**src/rtl/proc_ctrl.sv**
```systemverilog
// Control unit for the bus-based processor: fetches one instruction in T0 and
// sequences register file, A/G registers and the shared bus through T1..T3.
module proc_ctrl #(
  parameter int DATA_W = 16,
  parameter int NREG   = 8
) (
  input  logic              clk,
  input  logic              rst,
  input  logic              run,
  input  logic [DATA_W-1:0] din,
  output logic              ir_ena,
  output logic [NREG-1:0]   reg_in,
  output logic [NREG-1:0]   reg_out,
  output logic              din_out,
  output logic              a_ena,
  output logic              g_ena,
  output logic              g_out,
  output logic              add_subnot,
  output logic              done,
  output logic              busy
);

  typedef enum logic [1:0] {T0, T1, T2, T3} step_t;

  localparam logic [2:0] OP_MV  = 3'b000;
  localparam logic [2:0] OP_MVI = 3'b001;
  localparam logic [2:0] OP_ADD = 3'b010;
  localparam logic [2:0] OP_SUB = 3'b011;

  step_t      step_q, step_d;
  logic [8:0] ir_q;
  logic [2:0] op, x, y;

  // Only din[8:0] is decoded; upper bits are bus data for mvi.
  logic unused_din_hi;
  assign unused_din_hi = ^din[DATA_W-1:9];

  assign op = ir_q[8:6];
  assign x  = ir_q[5:3];
  assign y  = ir_q[2:0];

  function automatic logic [NREG-1:0] sel(input logic [2:0] idx);
    logic [NREG-1:0] v;
    v      = '0;
    v[idx] = 1'b1;
    return v;
  endfunction

  always_ff @(posedge clk) begin
    if (rst) begin
      step_q <= T0;
      ir_q   <= '0;
    end else begin
      step_q <= step_d;
      if (ir_ena) ir_q <= din[8:0];
    end
  end

  // Outputs are gated by rst so the reset cycle itself shows no enables.
  always_comb begin
    step_d     = step_q;
    ir_ena     = 1'b0;
    reg_in     = '0;
    reg_out    = '0;
    din_out    = 1'b0;
    a_ena      = 1'b0;
    g_ena      = 1'b0;
    g_out      = 1'b0;
    add_subnot = 1'b0;
    done       = 1'b0;
    busy       = 1'b0;
    if (!rst) begin
      busy = (step_q != T0);
      case (step_q)
        T0: begin
          ir_ena = run;
          if (run) step_d = T1;
        end
        T1: begin
          case (op)
            OP_MV: begin
              reg_out = sel(y);
              reg_in  = sel(x);
              done    = 1'b1;
              step_d  = T0;
            end
            OP_MVI: begin
              din_out = 1'b1;
              reg_in  = sel(x);
              done    = 1'b1;
              step_d  = T0;
            end
            OP_ADD, OP_SUB: begin
              reg_out = sel(x);
              a_ena   = 1'b1;
              step_d  = T2;
            end
            default: begin
              done   = 1'b1;
              step_d = T0;
            end
          endcase
        end
        T2: begin
          reg_out    = sel(y);
          g_ena      = 1'b1;
          add_subnot = (op == OP_ADD);
          step_d     = T3;
        end
        T3: begin
          g_out  = 1'b1;
          reg_in = sel(x);
          done   = 1'b1;
          step_d = T0;
        end
        default: step_d = T0;
      endcase
    end
  end

endmodule

```
**config.mk**
```make
export PLATFORM = ihp-sg13g2
export DESIGN_NAME = proc_ctrl
export DESIGN_NICKNAME = d
export VERILOG_FILES = /design/src/rtl/proc_ctrl.sv
export SDC_FILE = /design/constraint.sdc
export NUM_CORES = 1
export LEC_CHECK = 0
export ABC_AREA = 0
export BUFFER_PORTS_ARGS = -buffer_cell sg13g2_buf_4
export CAP_MARGIN = 15
export CORE_AREA = 22 22 85 88
export CTS_BUF_LIST = sg13g2_buf_2
export DETAILED_ROUTE_END_ITERATION = 8
export DIE_AREA = 0 0 107 110
export PLACE_DENSITY = 0.7
export SLEW_MARGIN = 10
export SYNTH_ARGS = -nofsm -noshare
export SYNTH_HDL_FRONTEND = slang
export SYNTH_SLANG_ARGS = --single-unit
```
**constraint.sdc**
```tcl
create_clock -name clk -period 2.06 [get_ports clk]
set_input_delay 0.206 -clock clk [delete_from_list [all_inputs] [get_ports clk]]
set_output_delay 0.206 -clock clk [all_outputs]
set_load 0.05 [all_outputs]
```
==> out/metrics.cfg, run 1 <==
[clocking]
clock_path_buffers = 2
cts_setup_buffers = 0
root_buffer = buf_2
clock-sinks = 11
htree_levels = 1
cts_buffers = 3
clock_latency_ps = 170
cts_tree = done
clk_pin_slew_ps = 70
cts_hold_buf = 0
cts_resized = 0

[sta]
rsz0062_at_grt = no
slew_violations = 0
period_share_pct = 68.7
setup_viol_count_final = 0
finalCriticalPeriod_ps = 1410
fmax_ghz = 0.707
fin_setup_tns_ps = 0
maxSlewHeadroom_pct = 90.8
finClkSkew_ps = 9.64
hold_viol_final = 0
drv_fanout = 0
whs_ps = 203
worst_pin_slew_ps = 230

[route]
routed-via-count = 767
drc = 0
ant_nets = 0
viasPerCell = 5.22
drtIter0Drc = 33
routed_wl_mm = 3.33
drtPass1Iterations = 4
wire_per_inst_um = 22.7

[worst_setup_path]
setup.worst_path.class = register to primary output
worstPathArrival_ps = 1210
path_max_fanout = 5
critPathLaunchType = register
crit_required_ps = 1850
cp-end-kind = primary output

[floorplan]
row_count = 17
die_h_um = 110
die_x_um = 107
io_pins = 43
start_util_pct = 34.5
design.core.area_um2 = 4040
die_area_um2 = 11800
taps = 0

[status]
outcome = finished, final reports clean

[global_routing]
first_global_vias = 822
grt_max_degree = 9
grt_overflow_total = 0
grt_pass1_wl_mm = 5.17
grtUsageTotal_pct = 4.07
antenna_found_initial = 0

[logic_synthesis]
synth_most_common_cell = nor2_1
ys_seq_area_share_pct = 38.6
avgSynthCellArea_um2 = 14.2
synth_warnings = 1
ys_ff_latch = 11
yosys.area.top_type = dfrbpq_1
synthTopCellsByArea = dfrbpq_1 39%, mux2_1 10%, nor2_1 7.3%, o21ai_1 6.5%, nand2b_1 3.9%
netlist.area_leader.share_pct = 38.6
syn_area_um2 = 1400
yosysUniqueCellTypes = 24
synth_common_cells = 14 x nor2_1, 11 x dfrbpq_1, 10 x o21ai_1
ys.flop_type = dfrbpq_1
syn_inst = 98

[layout]
drive_gt1_share_pct = 29.9
antenna_cells = 0
finalInstanceArea_um2 = 2000
final_util_pct = 49.5
area_growth_pct = 43.3
nets = 167

[power]
leakage_nw = 138
power_density_nw_per_um2 = 237
vdd_ir_drop_max_uv = 2500

[hold_path]
hp-class = input pin to register

[placed_design]
gp_congestion = 0.485
numPortBuffers = 35
postPlaceCellArea_um2 = 1970
hpwl_mm = 2.85

[run]
maxCapViolCount = 0

-- layout by cell type, fill, tap and decap left out, drive strengths merged --
master,n
tiehi,11
and2,3
dfrbpq,11
o21ai,10
nor2b,5
nand3,4
or2,5
nor4,4
nor3,5
nand4,1
nor2,15
a21oi,2
inv,9
mux2,8
a21o,2
nand2,5
buf,40
nand2b,7
-- area by class of cell --
type / count / area, um2
Multi-Input combinational cell: 76 / 782
Fill cell: 258 / 2040
Tie cell: 11 / 79.8
Clock buffer: 3 / 27.2
Sequential cell: 11 / 539
Inverter: 8 / 43.5
Timing Repair Buffer: 37 / 523
Clock inverter: 1 / 5.44
-- critical path, stage by stage (launching register included) --
cell and delay [ps]:
dfrbpq_1 230, nand2b_2 170, nor4_2 160, o21ai_1 150, o21ai_1 160, buf_4 170
-- state kept, by name, summed over array words and instances, names as in the netlist --
signal  cells
ir_q        9
step_q      2
-- path summary, 6_finish.rpt --
| check | from | endpoint | slack [ps] | cells past startpoint |
|---|---|---|---|---|
| worst max register to register | step_q[0] | ir_q[4] | 1090 | 4 |
| worst max-delay path | step_q[1] | reg_out[2] | 650 | 5 |
| worst min-delay path | run | step_q[0] | 200 | 3 |
| worst min register to register | step_q[1] | step_q[0] | 360 | 2 |
-- per-layer routing --
layer | track usage [%] | wire length (um) | vias up
Metal5 | 0 | 0 | -
Metal3 | 6.08 | 1410 | 10
Metal1 | - | - | 422
Metal2 | 10.7 | 1890 | 335
Metal4 | 0 | 30 | 0
-- kinds of logic (layout without fill, tap and decap cells) --
family | after synthesis | in the layout | share of synthesized area [%]
simple gates | 54 | 54 | 36.0
compound gates | 14 | 14 | 9.62
flops | 11 | 11 | 38.6
buf+inv | 10 | 49 | 4.81
mux | 8 | 8 | 10.4
other cells | 1 | 11 | 0.520
-- stage by stage --
stage,worst slack (ps),instances,total power [mW]
floorplan,716,108,0.373
finish,645,147,0.473
global placement,836,143,0.401
CTS,654,147,0.477
global route,543,147,0.492
detailed placement,798,143,0.402
-- report_power, final --
part / internal [mW] / switching [mW]
registers: 0.305 / 0.0122
clock network: 0.0306 / 0.0455
logic: 0.0389 / 0.0409
total: 0.374 / 0.0986
No activity file was read; power rests on OpenSTA's default activity.
==> inputs of run 2 (changes only) <==
- ABC_AREA: 0 -> 1
- PLACE_DENSITY: 0.7 -> 0.77
- clock period: 2.06 -> 1.3 ns (I/O delays scaled with it)
==> run 2 against run 1 <==
Compared with the run above: register-to-register slack worse by 790 ps; core utilization up 2.6 points; sequential share of layout area shrank 1.3 points; global-route usage is 0.29 points higher; critical path type unchanged; via count up 22%; highest routed layer unchanged; critical path depth is 2 higher; non-clock buffer count rose by 7; largest power group unchanged; first-iteration DRC count decreased by 18%.
==> out/metrics.cfg, run 2 <==
[worst_setup_path]
reg2reg_to = ir_q[4]
cp_slowest_stage_delay_ps = 230
cp_num_cells = 7
path_max_fanout = 5
critical_path.top_delay_family = simple AND/OR/NAND/NOR gates
slowest_stage = dfrbpq_2
cp_num_buf_inv = 1
critPathLaunchType = register
crit_required_ps = 1170
crit_end = reg_out[3]
cp-end-kind = primary output
r2r_slack_ps = 300
r2r_start = step_q[0]
worstPathArrival_ps = 1050
setup.worst_path.class = register to primary output
worst-r2r-cell-count = 6
cp_cell_sequence = nand2_2 -> nor2_1 -> nand2_1 -> nand2_2 -> nand3_1 -> nand2_1 -> buf_4
worstSetupStartpoint = step_q[0]

[route]
wl_metal3_mm = 1.62
dr.max_layer_used = Metal4
viasPerCell = 5.28
wire_per_inst_um = 20.4
drtIter0Drc = 27
drtPass1Iterations = 4
wl_metal4_um = 137
ant_nets = 0
routed-via-count = 934
drt-metal2-wl_mm = 1.85
routed_wl_mm = 3.61
drc = 0

[sta]
period_share_pct = 90.6
slew_violations = 0
fmax_ghz = 0.849
hold_viol_final = 0
finalCriticalPeriod_ps = 1180
setup_viol_count_final = 0
drv_fanout = 0
finClkSkew_ps = 12.2
fin_setup_tns_ps = 0
maxSlewHeadroom_pct = 91.0
rsz0062_at_grt = no
whs_ps = 125
worst_pin_slew_ps = 225

[logic_synthesis]
ys.flop_type = dfrbpq_1
muxShareOfSynthArea_pct = 0
avgSynthCellArea_um2 = 12.4
synth_compound_area_share_pct = 9.68
syn_inst = 124
ys_seq_area_share_pct = 35.1
synth_warnings = 1
synth_xor_area_share_pct = 0
synth_common_cells = 24 x nand2_1, 15 x inv_1, 13 x nand3_1
synth_most_common_cell = nand2_1
netlist.area_leader.share_pct = 35.1
ys_ff_latch = 11
yosysUniqueCellTypes = 20
syn_area_um2 = 1540
synthTopCellsByArea = dfrbpq_1 35%, nand2_1 11%, nand3_1 7.7%, nor3_1 5.9%, inv_1 5.3%
yosys.area.top_type = dfrbpq_1
synthSimpleGateAreaFrac_pct = 40.4
synth_comb_area_leader = simple AND/OR/NAND/NOR gates

[clocking]
cts_hold_buf = 0
clock-sinks = 11
clock_latency_ps = 170
clock_path_buffers = 2
cts_buffers = 3
root_buffer = buf_2
clk_pin_slew_ps = 70
cts_tree = done
htree_levels = 1

[floorplan]
die_area_um2 = 11800
io_pins = 43
die_h_um = 110
design.core.area_um2 = 4040
taps = 0
start_util_pct = 38.0
row_count = 17
die_x_um = 107

[placed_design]
post-place-cells = 168
gp_congestion = 0.497
postPlaceCellArea_um2 = 2030
hpwl_mm = 3.11
numPortBuffers = 35

[power]
p_sw_share_pct = 21.9
p_int_mw = 0.581
vdd_ir_drop_max_uv = 3500
power_density_nw_per_um2 = 353
combPwrFrac_pct = 17.1
power.switching_mw = 0.163
leakage_nw = 135
pwr-share-clk_pct = 16.1
seq_power_share_pct = 66.7

[global_routing]
first_global_vias = 928
grt_max_degree = 9
grt_pass1_wl_mm = 5.51
antenna_found_initial = 0
grtUsageTotal_pct = 4.36
grt_overflow_total = 0

[layout]
antenna_cells = 0
stdcell_count = 177
final_util_pct = 52.1
drive_gt1_share_pct = 26.0
top_register = ir_q
area_growth_pct = 37.0
final_common_cell = buf_4
mostFrequentLayoutCells = 35 x buf_4, 24 x nand2_1, 16 x inv_1, 13 x nand3_1
finalInstanceArea_um2 = 2100
nets = 197
largest_reg_flops = 9
reg_top3 = ir_q (9), step_q (2)

[run]
maxCapViolCount = 0

[hold_path]
hp-class = input pin to register

[status]
outcome = finished, final reports clean

run 2: cell count changes in the layout (fill, tap and decap cells not counted), moves of 7 or more:
cell and delta:
inv_1 +7, nand2_1 +19, nand3_1 +9, mux2_1 -8
run 2: layer usage:
layer / track usage, % / vias up
Metal5: 0 / -
Metal4: 0 / 0
Metal3: 6.50 / 22
Metal2: 11.5 / 410
Metal1: - / 502
run 2: logic make-up after synthesis:
logic type / Yosys count
flops: 11
other cells: 1
compound gates: 16
simple gates: 74
buf+inv: 22
run 2: final cells by class:
class                      count  area [um2]
clock buffer                   3        27.2
clock inverter                 1        5.44
fill                         241        1940
inverter                      17         107
multi-input combinational     90         769
sequential                    11         541
tie                           11        79.8
timing repair buffer          44         575
run 2: power by group through the flow:
stage	sequential, mW	clock (mW)	combinational [mW]
6_report	0.496	0.120	0.127
4_1_cts	0.495	0.125	0.126
2_1_floorplan	0.500	0	0.0899
3_5_place_dp	0.504	0	0.125
5_1_grt	0.497	0.133	0.141
3_3_place_gp	0.502	0	0.122
run 2: how the worst min path moves through the flow:
stage,startpoint,endpoint,cells past startpoint
2_1_floorplan,rst,step_q[0],1
3_3_place_gp,din[6],ir_q[6],3
3_5_place_dp,din[6],ir_q[6],3
4_1_cts,din[6],ir_q[6],3
5_1_grt,rst,step_q[0],2
6_report,din[6],ir_q[6],3
run 2: repair_timing:
item	CTS	global route
resized for setup	0	2
setup buffers	0	5
endpoints found under the setup margin	0	7
run 2: through the flow:
step                setup slack (ps)  power (mW)
global placement                 273       0.624
CTS                             30.7       0.745
global route                    36.1       0.771
finish                           122       0.744
detailed placement               241       0.629
floorplan                       81.5       0.590
run 2: worst register-to-register path, stage by stage (launching register included):
cell and delay (ps):
dfrbpq_2 220, nor2_2 70, nand3_1 110, buf_1 130
buf_1 150, o21ai_1 130, a21oi_1 50
==> inputs of run 3 (changes only) <==
- CELL_PAD_IN_SITES_DETAIL_PLACEMENT: not set -> 1
- CELL_PAD_IN_SITES_GLOBAL_PLACEMENT: not set -> 2
- CORE_AREA: 22 22 85 88 -> not set
- CORE_MARGIN: not set -> 22
- CORE_UTILIZATION: not set -> 25
- CTS_CLUSTER_SIZE: not set -> 4
- DIE_AREA: 0 0 107 110 -> not set
- PLACE_DENSITY: 0.77 -> 0.85
==> run 3 against run 2 <==
Compared with the run above: register-to-register slack is essentially flat; worst setup slack worse by 5.1 ps; die area is 27% higher; first-iteration DRC count up 15%; non-clock buffer count down 5; combinational power about the same; largest cell class unchanged; flip-flop and latch count is the same; sequential power about the same; critical endpoint is now reg_out[6]; largest power group unchanged; clock-buffer cell count stayed put; core utilization shrank 17 points; via count shrank 6.1%.
==> out/metrics.cfg, run 3 (synthesized netlist as in run 2, its figures left out) <==
[clocking]
root_buffer = buf_2
clock-sinks = 11
clk_pin_slew_ps = 70
htree_levels = 1
cts_buffers = 3
clock_latency_ps = 170
clock_path_buffers = 2
cts_setup_buffers = 0
cts_tree = done

[sta]
period_share_pct = 91.0
slew_violations = 0
worst_pin_slew_ps = 263
fin_setup_tns_ps = 0
drv_fanout = 0
finClkSkew_ps = 13.1
rsz0062_at_grt = no
setup_viol_count_final = 0
hold_viol_final = 0
whs_ps = 116
finalCriticalPeriod_ps = 1180
maxSlewHeadroom_pct = 89.5
fmax_ghz = 0.845

[floorplan]
design.core.area_um2 = 5910
die_h_um = 122
io_pins = 43
die_x_um = 122
start_util_pct = 26.0
die_area_um2 = 15000
row_count = 20
taps = 0

[route]
ant_nets = 0
wl_metal4_um = 8
routed-via-count = 877
drt-metal2-wl_mm = 2.31
drc = 0
wire_per_inst_um = 22.1
viasPerCell = 5.10
wl_metal3_mm = 1.48
drtIter0Drc = 31
routed_wl_mm = 3.80
drtPass1Iterations = 4

[status]
outcome = finished, final reports clean

[placed_design]
hpwl_mm = 3.32
post-place-cells = 168
gp_congestion = 0.510
numPortBuffers = 35

[layout]
top_register = ir_q
largest_reg_flops = 9
reg_top3 = ir_q (9), step_q (2)
final_common_cell = buf_4
area_growth_pct = 34.8
stdcell_count = 172
antenna_cells = 0
mostFrequentLayoutCells = 35 x buf_4, 24 x nand2_1, 16 x inv_1, 13 x nand3_1, 11 x tiehi
nets = 192
drive_gt1_share_pct = 27.3

[global_routing]
first_global_vias = 975
grt_overflow_total = 0
grtUsageTotal_pct = 3.61
grt_max_degree = 9
grt_pass1_wl_mm = 6.07
antenna_found_initial = 0

[worst_setup_path]
path_max_fanout = 5
setup.worst_path.class = register to primary output
worstPathArrival_ps = 1050
r2r_start = step_q[0]
critPathLaunchType = register
cp-end-kind = primary output
crit_required_ps = 1170
worstSetupStartpoint = step_q[0]

[run]
maxCapViolCount = 0

[power]
power_mw = 0.744
leakage_nw = 232
vdd_ir_drop_max_uv = 2640
power_density_nw_per_um2 = 359

[hold_path]
hp-class = input pin to register
hp-start = din[6]

[run 3: cell type report]
class	instances	area, um2
fill	472	3840
multi-input combinational	90	773
sequential	11	543
timing repair buffer	39	537
inverter	17	107
tie	11	79.8
clock buffer	3	27.2
clock inverter	1	5.44
[run 3: repair_timing]
action,CTS,global route
gates resized for setup,0,3
hold buffers,0,0
setup endpoints to repair,0,11
[run 3: routing by layer]
metal | part of all wire, % | GRT usage [%] | vias to the layer above
Metal5 | 0 | 0 | -
Metal1 | - | - | 492
Metal4 | 0.21 | 0 | 0
Metal3 | 39 | 4.95 | 4
Metal2 | 61 | 10.2 | 381
[run 3: power breakdown]
group | total [mW] | switching, mW | internal (mW)
Combinational | 0.126 | 0.0767 | 0.0496
Clock | 0.120 | 0.0716 | 0.0485
Sequential | 0.497 | 0.0154 | 0.482
[run 3: worst paths after layout]
path | endpoint | slack, ps | depth (start not counted)
hold / removal | ir_q[6] | 120 | 3
setup / recovery | reg_out[6] | 120 | 6
setup reg to reg | ir_q[4] | 290 | 5
hold reg to reg | step_q[0] | 300 | 1
[run 3: through the flow]
stage                     instance area (um2)  utilization [%]  worst slack [ps]
after global placement                   2030             34.4               299
final                                    2070             35.0               117
after CTS                                2060             34.9              73.3
after floorplan                          1610                -              81.5
after global routing                     2070             35.0              10.2
after detailed placement                 2030             34.4               277
[run 3: worst max-delay path: stages, from the launching register on]
cell      delay (ps)
dfrbpq_2         220
inv_1             80
nand3_1          190
nand2_2          110
nand3_1          100
nand2_1           50
buf_4            120
